[config.mk]
export PLATFORM = asap7
export DESIGN_NAME = mem_cycle_ctrl
export DESIGN_NICKNAME = d
export VERILOG_FILES = /design/src/rtl/mem_cycle_pkg.sv /design/src/rtl/cycle_wait_cnt.sv /design/src/rtl/mem_cycle_ctrl.sv
export SDC_FILE = /design/constraint.sdc
export NUM_CORES = 1
export LEC_CHECK = 0
export BUFFER_PORTS_ARGS = -buffer_cell BUFx2_ASAP7_75t_R
export CAP_MARGIN = 10
export CORE_ASPECT_RATIO = 1.25
export CORE_MARGIN = 2
export CORE_UTILIZATION = 40
export CORNER = BC
export CTS_BUF_LIST = BUFx16f_ASAP7_75t_R
export DETAILED_ROUTE_END_ITERATION = 8
export PLACE_DENSITY = 0.69
export SLEW_MARGIN = 5
export SYNTH_ARGS = -nofsm -noshare
export SYNTH_HDL_FRONTEND = slang
export SYNTH_SLANG_ARGS = --single-unit
[constraint.sdc]
# times in ps, capacitances in fF
create_clock -name clk -period 228 [get_ports clk]
set_clock_uncertainty 15 [all_clocks]
set_input_delay 45.6 -clock clk [delete_from_list [all_inputs] [get_ports clk]]
set_output_delay 45.6 -clock clk [all_outputs]
set_load 0.5 [all_outputs]
[src/rtl/mem_cycle_pkg.sv]
// Shared types and limits for the async-SRAM bus cycle controller.
package mem_cycle_pkg;

  typedef enum logic [2:0] {
    IDLE    = 3'd0,
    LATCH   = 3'd1,
    ACCESS  = 3'd2,
    NEXT    = 3'd3,
    RECOVER = 3'd4
  } state_t;

  typedef enum logic {
    READ  = 1'b0,
    WRITE = 1'b1
  } op_t;

  localparam int MAX_WAIT_STATES = 15;

endpackage

[src/rtl/cycle_wait_cnt.sv]
// Loadable 4-bit down-counter with zero flag; holds at zero.
module cycle_wait_cnt (
  input  logic       clk,
  input  logic       reset,
  input  logic       load,
  input  logic [3:0] load_val,
  input  logic       dec,
  output logic       zero
);

  logic [3:0] cnt;

  always_ff @(posedge clk or posedge reset) begin
    if (reset) begin
      cnt <= 4'd0;
    end else if (load) begin
      cnt <= load_val;
    end else if (dec && cnt != 4'd0) begin
      cnt <= cnt - 4'd1;
    end
  end

  assign zero = (cnt == 4'd0);

endmodule

[src/rtl/mem_cycle_ctrl.sv]
// Async-SRAM read/write burst cycle sequencer with programmable wait states.
// Define MEM_CYCLE_WRITE_EN to enable the write path; otherwise read-only.
module mem_cycle_ctrl
  import mem_cycle_pkg::*;
#(
  parameter int WAIT_STATES = 1,
  parameter int BURST_W     = 4
) (
  input  logic               clk,
  input  logic               reset,
  input  logic               read,
  input  logic               write,
  input  logic [BURST_W-1:0] burst_len,
  output logic               latch,
  output logic               count,
  output logic               not_ce,
  output logic               not_oe,
  output logic               not_we,
  output logic               reading,
  output logic               writing,
  output logic               strobe,
  output logic               busy,
  output logic               done
);

  localparam int WS = (WAIT_STATES > MAX_WAIT_STATES) ? MAX_WAIT_STATES : WAIT_STATES;
  localparam logic [3:0] WAIT_INIT = 4'(WS);

  state_t             state, state_nxt;
  logic [BURST_W-1:0] beat;
  logic               wait_load, wait_dec, wait_zero;
  logic               wr_req, is_write, in_txn;

`ifdef MEM_CYCLE_WRITE_EN
  op_t op;

  assign wr_req = write;

  always_ff @(posedge clk or posedge reset) begin
    if (reset) begin
      op <= READ;
    end else if (state == IDLE && (read || write)) begin
      op <= read ? READ : WRITE;
    end
  end

  assign is_write = (op == WRITE);
`else
  logic unused_write;
  assign unused_write = write;
  assign wr_req       = 1'b0;
  assign is_write     = 1'b0;
`endif

  always_ff @(posedge clk or posedge reset) begin
    if (reset) begin
      state <= IDLE;
      beat  <= '0;
    end else begin
      state <= state_nxt;
      if (state == IDLE && (read || wr_req)) begin
        beat <= burst_len;
      end else if (state == NEXT && beat != '0) begin
        beat <= beat - BURST_W'(1);
      end
    end
  end

  cycle_wait_cnt u_wait (
    .clk      (clk),
    .reset    (reset),
    .load     (wait_load),
    .load_val (WAIT_INIT),
    .dec      (wait_dec),
    .zero     (wait_zero)
  );

  always_comb begin
    state_nxt = state;
    wait_load = 1'b0;
    wait_dec  = 1'b0;
    case (state)
      IDLE:    if (read || wr_req) state_nxt = LATCH;
      LATCH: begin
        wait_load = 1'b1;
        state_nxt = ACCESS;
      end
      ACCESS: begin
        if (wait_zero) state_nxt = (beat == '0) ? RECOVER : NEXT;
        else           wait_dec  = 1'b1;
      end
      NEXT: begin
        wait_load = 1'b1;
        state_nxt = ACCESS;
      end
      RECOVER: state_nxt = IDLE;
      default: state_nxt = IDLE;
    endcase
  end

  // Moore decode: every output depends only on registered state/op/counter.
  assign in_txn  = (state == LATCH) || (state == ACCESS) || (state == NEXT);
  assign latch   = (state == LATCH);
  assign count   = (state == NEXT);
  assign not_ce  = !((state == ACCESS) || (state == NEXT));
  assign not_oe  = !((state == ACCESS) && !is_write);
  assign not_we  = !((state == ACCESS) && is_write);
  assign reading = in_txn && !is_write;
  assign writing = in_txn && is_write;
  assign strobe  = (state == ACCESS) && wait_zero;
  assign busy    = (state != IDLE);
  assign done    = (state == RECOVER);

endmodule

[asap7_excerpts/config.mk]
# From asap7/config.mk (excerpt)
# The design's config.mk overrides what is set with ?=.
export DONT_USE_CELLS          = *x1p*_ASAP7* *xp*_ASAP7*
export DONT_USE_CELLS          += SDF* ICG*
export IO_PLACER_H             ?= M4
export IO_PLACER_V             ?= M5
export MIN_ROUTING_LAYER       ?= M2
export MIN_CLK_ROUTING_LAYER   ?= M4
export MAX_ROUTING_LAYER       ?= M7
[asap7_excerpts/tech.lef]
# From asap7/lef/asap7_tech_1x_201209.lef (excerpt)
LAYER M1
  TYPE ROUTING ;
  DIRECTION VERTICAL ;
  PITCH 0.036 ;
  WIDTH 0.018 ;
END M1
LAYER M2
  TYPE ROUTING ;
  DIRECTION HORIZONTAL ;
  WIDTH 0.018 ;
  PITCH 0.045 0.036 ;
END M2
LAYER M3
  TYPE ROUTING ;
  DIRECTION VERTICAL ;
  PITCH 0.036 ;
  WIDTH 0.018 ;
END M3
LAYER M4
  TYPE ROUTING ;
  DIRECTION HORIZONTAL ;
  PITCH 0.048 ;
  WIDTH 0.024 ;
END M4
LAYER M5
  TYPE ROUTING ;
  DIRECTION VERTICAL ;
  PITCH 0.048 ;
  WIDTH 0.024 ;
END M5
LAYER M6
  TYPE ROUTING ;
  DIRECTION HORIZONTAL ;
  PITCH 0.064 ;
  WIDTH 0.032 ;
END M6
LAYER M7
  TYPE ROUTING ;
  DIRECTION VERTICAL ;
  PITCH 0.064 ;
  WIDTH 0.032 ;
  TYPE ROUTING ;
  DIRECTION VERTICAL ;
END M7
# From asap7/lef/asap7sc7p5t_28_R_1x_220121a.lef (excerpt)
SITE asap7sc7p5t
  CLASS CORE ;
  SIZE 0.054 BY 0.270 ;
END asap7sc7p5t
[asap7_excerpts/setRC.tcl]
# From asap7/setRC.tcl (excerpt)
# Resistance in kohm and capacitance in fF, per um of wire. Final timing uses extracted values instead.
set_layer_rc -layer M2 -resistance 4.62311E-02 -capacitance 1.84542E-01
set_layer_rc -layer M3 -resistance 3.63251E-02 -capacitance 1.53955E-01
set_layer_rc -layer M4 -resistance 2.03083E-02 -capacitance 1.89434E-01
set_layer_rc -layer M5 -resistance 1.93005E-02 -capacitance 1.71593E-01
set_layer_rc -layer M6 -resistance 1.18619E-02 -capacitance 1.76146E-01
set_layer_rc -layer M7 -resistance 1.25311E-02 -capacitance 1.47030E-01
set_wire_rc -signal -resistance 3.23151E-02 -capacitance 1.73323E-01
set_wire_rc -clock -resistance 5.13971E-02 -capacitance 1.44549E-01
[asap7_excerpts/cells.lib]
/* Excerpt of the cell library that the flow read, with its values unchanged. It holds, for a
   selection of cell families, the type with the most total area after synthesis of run 1. It also
   covers part of the worst setup path after layout of run 1. Some of that path's arcs have their
   delay table, with only the index points near the path's slews and loads. Of an arc's conditions,
   only those that set its delay on the path are kept. All files have the units and conditions of
   the first. Everything else is left out. */
/* asap7/lib/NLDM/asap7sc7p5t_AO_RVT_FF_nldm_211120.lib.gz */
library (asap7sc7p5t_AO_RVT_FF_nldm_211120) {
  delay_model : table_lookup;
  capacitive_load_unit (1,ff);
  leakage_power_unit : "1pW";
  time_unit : "1ps";
  voltage_unit : "1V";
  input_threshold_pct_fall : 50;
  input_threshold_pct_rise : 50;
  nom_temperature : 0;
  nom_voltage : 0.77;
  output_threshold_pct_fall : 50;
  output_threshold_pct_rise : 50;
  slew_lower_threshold_pct_fall : 10;
  slew_lower_threshold_pct_rise : 10;
  slew_upper_threshold_pct_fall : 90;
  slew_upper_threshold_pct_rise : 90;
  operating_conditions (PVT_0P77V_0C) {
    process : 1;
    temperature : 0;
    voltage : 0.77;
  }
  lu_table_template (delay_template_7x7_x1) {
    variable_1 : input_net_transition;
    variable_2 : total_output_net_capacitance;
  }
  cell (AO21x1_ASAP7_75t_R) {
    area : 0.08748;
    pin (Y) {
      direction : output;
      function : "(A1 * A2) + (B)";
      timing () {
        related_pin : "B";
        timing_sense : positive_unate;
        timing_type : combinational;
        when : "(!A1 * A2)";
        cell_fall (delay_template_7x7_x1) {
          index_1 ("10, 20");
          index_2 ("0.72, 1.44, 2.88");
          values ( \
            "16.1007, 18.2854, 22.0666", \
            "18.1893, 20.3957, 24.1997" \
          );
        }
      }
    }
    pin (A1) {
      direction : input;
      capacitance : 0.620008;
    }
    pin (A2) {
      direction : input;
      capacitance : 0.634173;
    }
    pin (B) {
      direction : input;
      capacitance : 0.634463;
    }
  }
}
/* asap7/lib/NLDM/asap7sc7p5t_INVBUF_RVT_FF_nldm_220122.lib.gz */
library (asap7sc7p5t_INVBUF_RVT_FF_nldm_211120) {
  lu_table_template (delay_template_7x7_x1) {
    variable_1 : input_net_transition;
    variable_2 : total_output_net_capacitance;
  }
  cell (BUFx2_ASAP7_75t_R) {
    area : 0.0729;
    pin (Y) {
      direction : output;
      function : "A";
      timing () {
        related_pin : "A";
        timing_sense : positive_unate;
        timing_type : combinational;
        cell_fall (delay_template_7x7_x1) {
          index_1 ("5, 10, 20");
          index_2 ("1.44, 2.88");
          values ( \
            "13.3951, 15.6055", \
            "15.033, 17.2451", \
            "18.1586, 20.3794" \
          );
        }
      }
    }
    pin (A) {
      direction : input;
      capacitance : 0.577042;
    }
  }
}
/* asap7/lib/NLDM/asap7sc7p5t_SIMPLE_RVT_FF_nldm_211120.lib.gz */
library (asap7sc7p5t_SIMPLE_RVT_FF_nldm_250407) {
  lu_table_template (delay_template_7x7) {
    variable_1 : input_net_transition;
    variable_2 : total_output_net_capacitance;
  }
  cell (AND2x2_ASAP7_75t_R) {
    area : 0.08748;
    pin (Y) {
      direction : output;
      function : "(A * B)";
      timing () {
        related_pin : "A";
        timing_sense : positive_unate;
        timing_type : combinational;
        cell_fall (delay_template_7x7) {
          index_1 ("10, 20");
          index_2 ("1.44, 2.88, 5.76, 11.52");
          values ( \
            "16.4898, 18.7461, 22.5859, 29.5735", \
            "19.8157, 22.0731, 25.917, 32.9184" \
          );
        }
      }
    }
    pin (A) {
      direction : input;
      capacitance : 0.565527;
    }
    pin (B) {
      direction : input;
      capacitance : 0.577011;
    }
  }
  cell (AND3x1_ASAP7_75t_R) {
    area : 0.08748;
    cell_leakage_power : 64.4823;
    leakage_power () {
      value : 64.4823;
    }
    pin (Y) {
      direction : output;
      function : "(A * B * C)";
    }
    pin (A) {
      direction : input;
      capacitance : 0.653322;
    }
    pin (B) {
      direction : input;
      capacitance : 0.612447;
    }
    pin (C) {
      direction : input;
      capacitance : 0.645417;
    }
  }
  cell (NAND2x1_ASAP7_75t_R) {
    area : 0.08748;
    cell_leakage_power : 73.0228;
    leakage_power () {
      value : 73.0228;
    }
    pin (Y) {
      direction : output;
      function : "(!A) + (!B)";
    }
    pin (A) {
      direction : input;
      capacitance : 1.07898;
    }
    pin (B) {
      direction : input;
      capacitance : 1.08055;
    }
  }
}
/* asap7/lib/NLDM/asap7sc7p5t_SEQ_RVT_FF_nldm_220123.lib */
library (asap7sc7p5t_SEQ_RVT_FF_nldm_220123) {
  lu_table_template (delay_template_7x7) {
    variable_1 : input_net_transition;
    variable_2 : total_output_net_capacitance;
  }
  cell (DFFASRHQNx1_ASAP7_75t_R) {
    area : 0.37908;
    leakage_power () {
      value : 190.671;
    }
    pin (QN) {
      direction : output;
      function : "IQN";
      timing () {
        related_pin : "CLK";
        timing_sense : non_unate;
        timing_type : rising_edge;
        cell_fall (delay_template_7x7) {
          index_1 ("5, 10, 20");
          index_2 ("2.88, 5.76, 11.52");
          values ( \
            "46.7566, 56.3899, 71.9257", \
            "48.2945, 57.9249, 73.4601", \
            "51.0991, 60.73, 76.2625" \
          );
        }
      }
    }
    pin (CLK) {
      direction : input;
      capacitance : 0.503152;
    }
    pin (D) {
      direction : input;
      capacitance : 0.623429;
    }
    pin (RESETN) {
      direction : input;
      capacitance : 0.802909;
    }
    pin (SETN) {
      direction : input;
      capacitance : 1.16446;
    }
    ff (IQN,IQNN) {
      clear : "!SETN";
      clocked_on : "CLK";
      next_state : "!D";
      preset : "!RESETN";
    }
  }
}
Use of the excerpt's cells after synthesis of run 1

Instances and area:

| library cell     | count | area of all instances (um^2) |
|---|---|---|
| DFFASRHQNx1      | 11    | 4.170 |
| NAND2x1          | 8     | 0.700 |
| AND3x1           | 7     | 0.612 |
| AO21x1           | 7     | 0.612 |
| AND2x2           | 5     | 0.437 |
| BUFx2            | 2     | 0.146 |
| other types (20) | 36    | 3.499 |
| total            | 76    | 10.177 |

Cell delays on the worst setup path of the routed design of run 1

With extracted wires. A load is pins plus wire; the timer also models wire resistance, so a delay can differ from the table's value at that load.

Path kind: register to output
Clock arrival at the launching flip-flop: 26.9 ps

Arcs:

| library cell | timing arc | edge in and out | input wire delay (ps) | input transition (ps) | fanout | load (fF) | cell delay (ps) |
|---|---|---|---|---|---|---|---|
| DFFASRHQNx1  | CLK -> QN  | rise -> fall    | 0.0                   | 6.0                   | 5      | 4.81      | 53.2 |
| BUFx3        | A -> Y     | fall -> fall    | 0.7                   | 38.6                  | 7      | 5.98      | 25.6 |
| AND2x2       | A -> Y     | fall -> fall    | 0.4                   | 14.7                  | 6      | 5.58      | 23.6 |
| AO21x1       | B -> Y     | fall -> fall    | 0.4                   | 18.1                  | 1      | 0.73      | 17.8 |
| BUFx2        | A -> Y     | fall -> fall    | 0.1                   | 7.4                   | 1      | 0.73      | 13.1 |

Data arrival time: 161.9 ps
Required time: 167.4 ps
Setup slack: 5.5 ps

==> metrics.txt, run 1 <==
TritonCTS clock tree built; min cycle time layout 222 ps; gate count after technology mapping 76; Clock H-tree levels 1; maximum number of pins on one net before global-route repair 12; required time at the endpoint of the critical path 167 ps; Detailed Route WL 192 um; DRC violations left 0; Synth-to-Final Area Change 32.7%; via count of the first global-routing pass 679; Placeable Area 23.9 sq um; endpoint kind of the worst setup timing path output pin; via count 716; number of DRC violations after detailed-routing iteration 0 27; routed via count divided by cell count 5.04; type of the worst min-delay path in -> async; sequential cell fraction of total power 27.8%; average detailed-routed wire length per instance 1.35 um; internal power consumption 361 uW; fraction of layout cells with a size suffix above 1 31.4%; Worst R2R End beat[2]$_DFFE_PP0P_; proportion of power drawn by combinational gates 44.4%; leakage component of the power 0.00685 uW; Mapped Area 10.2 sq um; wire length of the first global-routing pass 315 um; global route overflow 0; top fanout value on the critical path 7; switching share of total power 35.1%; Post-CTS Hold Buffers 0; number of buffers on the longest clock path 2; endpoints failing setup 0; sequential fraction of the synthesis area 41.0%; sum of net half-perimeters after detailed placement 151 um; relative slew slack 79.2%; global-route usage over all layers 3.14%; final hold violations 0; Clk Latency, worst-skew pair 27 ps; GPL Wtd Cong 0.502; Die ar. 82.0 sq um; Post-CTS Resized 0; Setup crit start kind flop; Antenna Violating Nets Remaining 0; maximum vdd ir drop 11.9 mV; Max Freq 4500 MHz; number of flip-flops and latches in the synthesized netlist 11; RSZ-0062 raised after global routing false; post-CTS setup buffers 0; result of the run finished, final reports clean; detailed-routing iteration count for the pre-antenna-repair pass 2; max-slew violations 0; number of rows created at floorplan 20; power density over the cells 41300 nW/um^2; flop2flop setup slack 44 ps; Root Buffer Master BUFx16f_ASAP7_75t_R; ANT cells 0; number of top-level design ports 18; count of different cell masters after synthesis 26; relative contribution of the clock network to total power 27.8%; setup TNS 0 ps; number of port buffers 14; initial core utilization 42.6%; Setup CP Type reg -> out; count of nets after finishing 111; clock sinks 11; max capacitance violation total 0; Synth Area per Inst 0.134 sq um; total net switching power 196 uW; period utilisation layout 97.6%; Crit path arrival time 162 ps; Worst R2R Start state[1]$_DFFE_PP0P_; count of warnings emitted by yosys 1; Clock Pin Slew Worst Setup and Hold Paths 6 ps; worst r2r path cells 4; Tightest Pin Transition 66.5 ps; clock buffer count from CTS 3; height of the die 9.64 um; Tot Pwr 557 uW; Die Width 8.51 um
## flip-flops by register name, indices dropped and copies added (netlist names)
| name | cells |
|---|---|
| beat | 4 |
| u_wait.cnt | 4 |
| state | 3 |
## power by group through the flow
| stage | sequential (uW) | combinational, uW | clock, uW |
|---|---|---|---|
| floorplan | 140 | 224 | 0 |
| global route | 158 | 260 | 160 |
| detailed placement | 156 | 247 | 0 |
| global placement | 155 | 245 | 0 |
| finish | 155 | 247 | 155 |
| CTS | 155 | 249 | 157 |
## Yosys cell counts
master / number / area share (%)
NAND2x1_ASAP7_75t_R: 8 / 6.9
OA211x2_ASAP7_75t_R: 1 / 1.1
NAND3x1_ASAP7_75t_R: 1 / 1.6
AND3x1_ASAP7_75t_R: 7 / 6.0
OR3x1_ASAP7_75t_R: 3 / 2.6
OR4x1_ASAP7_75t_R: 1 / 1.0
NOR3x1_ASAP7_75t_R: 1 / 1.6
INVx2_ASAP7_75t_R: 1 / 0.57
TIELOx1_ASAP7_75t_R: 1 / 0.43
AO21x1_ASAP7_75t_R: 7 / 6.0
DFFASRHQNx1_ASAP7_75t_R: 11 / 41
AND3x4_ASAP7_75t_R: 1 / 2.0
XOR2x1_ASAP7_75t_R: 1 / 1.7
NOR2x1_ASAP7_75t_R: 3 / 2.6
AOI211x1_ASAP7_75t_R: 2 / 3.4
AOI21x1_ASAP7_75t_R: 1 / 1.1
BUFx2_ASAP7_75t_R: 2 / 1.4
AND4x2_ASAP7_75t_R: 2 / 2.3
AND4x1_ASAP7_75t_R: 1 / 1.0
INVx1_ASAP7_75t_R: 9 / 3.9
TIEHIx1_ASAP7_75t_R: 1 / 0.43
OA21x2_ASAP7_75t_R: 1 / 1.0
AO21x2_ASAP7_75t_R: 2 / 2.0
OR4x2_ASAP7_75t_R: 1 / 1.1
AND2x2_ASAP7_75t_R: 5 / 4.3
BUFx6f_ASAP7_75t_R: 2 / 2.9
## layout by cell type, fill, tap and decap left out, drive strengths merged
master,n
AND2,5
AND3,8
AND4,3
AO21,9
AOI21,1
AOI211,2
BUF,18
DFFASRHQN,11
INV,11
NAND2,8
NAND3,1
NOR2,3
NOR3,1
OA21,1
OA211,1
OR3,3
OR4,2
TIEHI,12
TIELO,1
XOR2,1
## layer usage
layer,track usage (%),wire length [um]
M7,0,0
M3,5.54,88
M4,2.37,29
M5,2.01,10
M2,5.74,63
M6,0,0
## critical path, cell delays in order, from the launching register on
cell	delay, ps
DFFASRHQNx1_ASAP7_75t_R	53
BUFx3_ASAP7_75t_R	26
AND2x2_ASAP7_75t_R	24
AO21x1_ASAP7_75t_R	18
BUFx2_ASAP7_75t_R	13
## worst max-delay path by stage
stage | startpoint | to | slack [ps] | cells past startpoint
after floorplan | state[2]$_DFFE_PP0P_ | strobe | 55 | 4
after global routing | state[2]$_DFFE_PP0P_ | reading | 0.01 | 4
final | state[2]$_DFFE_PP0P_ | reading | 6 | 4
after CTS | state[2]$_DFFE_PP0P_ | reading | 4 | 4
after detailed placement | state[2]$_DFFE_PP0P_ | reading | 35 | 4
after global placement | state[2]$_DFFE_PP0P_ | reading | 35 | 4
## kinds of logic (layout without fill, tap and decap cells)
family,Yosys count,count (layout),synth area share (%)
flip-flops,11,11,41.0
other,2,13,0.860
AO/OA/AOI/OAI,14,14,14.8
buffers and inverters,14,29,8.74
AND/OR/NAND/NOR,34,34,33.0
XOR/XNOR,1,1,1.72
## area by class of cell
cell class	instances	area, sq um
Sequential cell	11	4.17
Clock inverter	1	0.0437
Multi-Input combinational cell	49	5.03
Timing Repair Buffer	15	1.11
Inverter	10	0.452
Tap cell	40	1.17
Fill cell	139	10.4
Clock buffer	3	0.962
Tie cell	13	0.569
## per-stage QoR
stage | instances | cell area (sq um) | setup slack, ps | hold WS, ps | utilization [%]
final | 142 | 13.5 | 5.55 | 17.2 | 56.5
after floorplan | 87 | 10.7 | 55.2 | 27.1 | -
after detailed placement | 138 | 12.5 | 35.3 | 28.3 | 52.3
after global placement | 138 | 12.5 | 35.0 | 29.0 | 52.3
after global routing | 142 | 13.5 | 0.0109 | 17.6 | 56.5
after CTS | 142 | 13.5 | 4.08 | 16.9 | 56.5
Note: power is estimated with default switching activity, not from simulation.
==> run 2: changes to the inputs <==
--- a/config.mk
+++ b/config.mk
@@ -9,11 +9,11 @@
 export CAP_MARGIN = 10
 export CORE_ASPECT_RATIO = 1.25
 export CORE_MARGIN = 2
-export CORE_UTILIZATION = 40
+export CORE_UTILIZATION = 30
 export CORNER = BC
 export CTS_BUF_LIST = BUFx16f_ASAP7_75t_R
 export DETAILED_ROUTE_END_ITERATION = 8
-export PLACE_DENSITY = 0.69
+export PLACE_DENSITY = 0.57
 export SLEW_MARGIN = 5
 export SYNTH_ARGS = -nofsm -noshare
 export SYNTH_HDL_FRONTEND = slang
==> run 2 against run 1 <==
Cell area grew 2.6%. Sequential share of layout area shrank 0.78 points. Sequential power is essentially flat. First-iteration DRC count shrank 74%. Power grew 1.2%. Flip-flop and latch count is the same. Worst setup slack gained 5.7 ps. Die area grew 18%.
==> metrics.txt, run 2 (synthesis results as in run 1) <==
CP max-delay cell DFFASRHQNx1_ASAP7_75t_R; max-slew violations 0; power density over the cells 40700 nW/um^2; setup TNS 0 ps; number of port buffers 14; final hold violations 0; Synth-to-Final Area Change 36.1%; wire length of the first global-routing pass 318 um; Detailed Route WL 202 um; Register Area 4.17 sq um; stage delay of the slowest cell on the critical path 65 ps; global-route usage over all layers 2.62%; GPL Wtd Cong 0.494; top metal layer carrying routed signals M5; maximum vdd ir drop 22.4 mV; RSZ-0062 raised after global routing false; Die ar. 96.8 sq um; Clock Pin Slew Worst Setup and Hold Paths 6 ps; number of standard cells in the layout, taps in and fillers out 150; number of rows created at floorplan 23; number of buffers on the longest clock path 2; number of top-level design ports 18; internal power consumption 367 uW; M2 WL 82 um; cell chain of the critical path NOR2x1 > INVx1 > BUFx2; average detailed-routed wire length per instance 1.35 um; Antenna Violating Nets Remaining 0; endpoint kind of the worst setup timing path output pin; post-CTS setup buffers 0; ANT cells 0; type of the worst min-delay path in -> reg; switching share of total power 34.9%; routed via count divided by cell count 4.77; number of DRC violations after detailed-routing iteration 0 7; leakage component of the power 0.00704 uW; Tightest Pin Transition 69.2 ps; Setup crit start kind flop; sum of net half-perimeters after detailed placement 161 um; Clock H-tree levels 1; clock buffer count from CTS 3; Detail Route M4 WL 12 um; total net switching power 197 uW; relative contribution of the clock network to total power 27.6%; TritonCTS clock tree built; initial core utilization 31.9%; combined area of the multi-input logic cells 5.03 sq um; registers with the highest flip-flop counts beat: 4 flops, u_wait.cnt: 4 flops, state: 3 flops; max capacitance violation total 0; Post-CTS Hold Buffers 0; relative slew slack 78.4%; hold_ws 17.7 ps; detailed-routed wire length on M3 96 um; min cycle time layout 217 ps; endpoints failing setup 0; top library cells by usage in the layout, fill and taps aside BUFx2_ASAP7_75t_R, TIEHIx1_ASAP7_75t_R, DFFASRHQNx1_ASAP7_75t_R, INVx1_ASAP7_75t_R, NAND2x1_ASAP7_75t_R; detailed-routing iteration count for the pre-antenna-repair pass 2; Placeable Area 31.9 sq um; via count of the first global-routing pass 685; Root Buffer Master BUFx16f_ASAP7_75t_R; Clk Latency, worst-skew pair 27 ps; Core Util, Final 43.5%; Filler Cells Inserted 178; Max Freq 4610 MHz; Setup CP Type reg -> out; Die Width 9.21 um; DRC violations left 0; leading cell type in the layout, fill and taps excluded BUFx2_ASAP7_75t_R; clock sinks 11; period utilisation layout 95.1%; top fanout value on the critical path 9; Post-CTS Resized 0; result of the run finished, final reports clean; Crit path arrival time 156 ps; global route overflow 0; fraction of layout cells with a size suffix above 1 32.7%; count of nets after finishing 113; CP top delay family flip-flops; height of the die 10.5 um; number of buffer and inverter instances along the worst setup path 2; required time at the endpoint of the critical path 167 ps; sequential cell fraction of total power 26.9%; placed cells 144; via count 715; maximum number of pins on one net before global-route repair 12; proportion of power drawn by combinational gates 45.4%
[run 2: changes by cell type in the layout (fill, tap and decap cells not counted), sizes merged]
cell and delta:
BUF +2
[run 2: path summary, 6_finish.rpt]
check	start	depth (start not counted)	endpoint	slack [ps]
max in group asynchronous	reset	2	state[2]$_DFFE_PP0P_	167
max	state[1]$_DFFE_PP0P_	3	not_oe	11
min in group asynchronous	reset	2	beat[3]$_DFFE_PP0P_	18
min	burst_len[3]	2	beat[3]$_DFFE_PP0P_	18
min reg2reg	u_wait.cnt[3]$_DFFE_PP0P_	2	u_wait.cnt[3]$_DFFE_PP0P_	29
max reg2reg	state[1]$_DFFE_PP0P_	4	beat[2]$_DFFE_PP0P_	46
[run 2: area by class of cell]
type | count | share of cell area (%)
flip-flops and latches | 11 | 30.1
clock buffers | 3 | 6.95
well taps | 46 | 9.68
inverters | 10 | 3.26
tie cells | 13 | 4.11
clock inverters | 1 | 0.316
multi-input cells | 49 | 36.3
repair buffers | 17 | 9.26
[run 2: power by group through the flow]
stage | Combinational, uW | Clock, uW | Sequential, uW
after floorplan | 224 | 0 | 140
after global placement | 248 | 0 | 154
after detailed placement | 250 | 0 | 154
after global routing | 272 | 160 | 155
final | 256 | 156 | 152
after CTS | 251 | 157 | 154
[run 2: per-layer routing]
metal	up-vias	global-route usage (%)
M7	-	0
M6	0	0
M5	0	1.05
M4	12	1.65
M3	26	4.78
M2	384	5.40
M1	293	-
[run 2: metrics by stage]
stage / power [uW] / area, sq um / setup slack (ps)
global placement: 402 / 12.7 / 36.4
finish: 564 / 13.9 / 11.2
global route: 587 / 13.9 / 4.19
detailed placement: 404 / 12.7 / 35.9
floorplan: 364 / 10.7 / 55.2
CTS: 562 / 13.7 / 6.08
==> run 3: changes to the inputs <==
--- a/config.mk
+++ b/config.mk
@@ -13,7 +13,8 @@
 export CORNER = BC
 export CTS_BUF_LIST = BUFx16f_ASAP7_75t_R
 export DETAILED_ROUTE_END_ITERATION = 8
-export PLACE_DENSITY = 0.57
+export HOLD_SLACK_MARGIN = 10.0
+export PLACE_DENSITY = 0.63
 export SLEW_MARGIN = 5
 export SYNTH_ARGS = -nofsm -noshare
 export SYNTH_HDL_FRONTEND = slang
==> constraint.sdc (replaced) <==
# times in ps, capacitances in fF
create_clock -name clk -period 240 [get_ports clk]
set_clock_uncertainty 15 [all_clocks]
set_input_delay 48 -clock clk [delete_from_list [all_inputs] [get_ports clk]]
set_output_delay 48 -clock clk [all_outputs]
set_load 0.5 [all_outputs]
==> run 3 against run 2 <==
Critical endpoint unchanged. Non-clock buffer count is 2 lower. Register-to-register slack better by 11 ps. Critical path depth is 1 higher. Largest cell class unchanged. Cell area is 1.3% lower. Count of clock-buffer cells in the layout stayed put. Global-route usage hardly changed. Flip-flop and latch count stayed put. Highest routed layer unchanged. Hold slack better by 2.3 ps. Sequential power is 3% lower. Die area stayed put.
==> metrics.txt, run 3 (synthesis results as in run 1) <==
Root Buffer Master BUFx16f_ASAP7_75t_R; Die ar. 96.8 sq um; required time at the endpoint of the critical path 177 ps; Crit. Startpoint state[0]$_DFFE_PP0P_; endpoints failing setup 0; Synth-to-Final Area Change 34.4%; top library cells by usage in the layout, fill and taps aside BUFx2_ASAP7_75t_R, TIEHIx1_ASAP7_75t_R, DFFASRHQNx1_ASAP7_75t_R, INVx1_ASAP7_75t_R, NAND2x1_ASAP7_75t_R; RSZ-0062 raised after global routing false; M2 WL 74 um; global-route usage over all layers 2.65%; number of buffers on the longest clock path 2; Clock Pin Slew Worst Setup and Hold Paths 6 ps; type of the worst min-delay path in -> reg; Clk Latency, worst-skew pair 27 ps; worst min-delay path startpoint burst_len[3]; max capacitance violation total 0; Crit path arrival time 161 ps; detailed-routing iteration count for the pre-antenna-repair pass 2; min cycle time layout 224 ps; setup TNS 0 ps; wire length of the first global-routing pass 333 um; final hold violations 0; number of port buffers 14; Antenna Violating Nets Remaining 0; number of rows created at floorplan 23; Post-CTS Resized 0; fraction of layout cells with a size suffix above 1 31.4%; result of the run finished, final reports clean; ANT cells 0; detailed-routed wire length on M3 97 um; power density over the cells 38800 nW/um^2; leading cell type in the layout, fill and taps excluded BUFx2_ASAP7_75t_R; Tightest Pin Transition 67.8 ps; count of nets after finishing 111; post-CTS setup buffers 0; DRC violations left 0; relative slew slack 78.8%; endpoint kind of the worst setup timing path output pin; global route overflow 0; Register Area 4.17 sq um; sum of net half-perimeters after detailed placement 159 um; hold_ws 20.0 ps; combined area of the multi-input logic cells 5.03 sq um; Clock H-tree levels 1; number of DRC violations after detailed-routing iteration 0 2; via count of the first global-routing pass 718; routed via count divided by cell count 4.82; maximum vdd ir drop 18.7 mV; Max Freq 4470 MHz; max-slew violations 0; Placeable Area 31.9 sq um; Filler Cells Inserted 182; top fanout value on the critical path 7; initial core utilization 31.9%; Detail Route M4 WL 14 um; registers with the highest flip-flop counts beat: 4 flops, u_wait.cnt: 4 flops, state: 3 flops; GPL Wtd Cong 0.482; height of the die 10.5 um; Post-CTS Hold Buffers 0; period utilisation layout 93.2%; Setup crit start kind flop; Setup CP Type reg -> out; Die Width 9.21 um; clock sinks 11; number of top-level design ports 18; Detailed Route WL 198 um; via count 713; average detailed-routed wire length per instance 1.34 um; clock buffer count from CTS 3; TritonCTS clock tree built; maximum number of pins on one net before global-route repair 12; leakage component of the power 0.00685 uW; Worst R2R Start state[1]$_DFFE_PP0P_
[run 3: changes by cell type in the layout (fill, tap and decap cells not counted)]
cell	change
BUFx3_ASAP7_75t_R	-2
[run 3: cell type report]
type                            instances  share of cell area [%]
Clock buffer                            3                    7.04
Clock inverter                          1                   0.320
Inverter                               10                    3.30
Multi-Input combinational cell         49                    36.8
Sequential cell                        11                    30.5
Tap cell                               46                    9.81
Tie cell                               13                    4.16
Timing Repair Buffer                   15                    8.10
[run 3: path summary, 6_finish.rpt]
path	end	depth (start not counted)	slack [ps]
setup / recovery	not_oe	4	16
hold / removal	beat[3]$_DFFE_PP0P_	2	20
setup reg to reg	beat[2]$_DFFE_PP0P_	4	57
hold reg to reg	u_wait.cnt[3]$_DFFE_PP0P_	2	29
max in group asynchronous	state[0]$_DFFE_PP0P_	2	177
min in group asynchronous	beat[3]$_DFFE_PP0P_	2	20
[run 3: routing by layer]
metal | track usage (%) | vias up | part of all wire (%)
M1 | - | 289 | -
M2 | 4.94 | 385 | 37
M3 | 5.06 | 26 | 49
M4 | 1.69 | 13 | 7.1
M5 | 1.34 | 0 | 6.1
M6 | 0 | 0 | 0
M7 | 0 | - | 0
[run 3: report_power, final]
part           leakage [uW]  internal (uW)  switching (uW)
clock network      0.000995            115            33.9
registers           0.00122            102            45.1
logic               0.00463            127             108
[run 3: critical path: stages, from the launching register on]
cell and delay, ps:
DFFASRHQNx1_ASAP7_75t_R 57, NAND2x1_ASAP7_75t_R 22, NOR2x1_ASAP7_75t_R 18, INVx1_ASAP7_75t_R 18, BUFx2_ASAP7_75t_R 17
[run 3: per-stage QoR]
stage	instance area, sq um	worst slack [ps]	utilization (%)	cells	power [uW]
global placement	12.7	45.6	39.8	144	381
global route	13.7	9.74	42.9	148	550
CTS	13.7	15.1	42.9	148	534
detailed placement	12.7	45.3	39.8	144	384
floorplan	10.7	64.8	-	87	346
finish	13.7	16.3	42.9	148	530
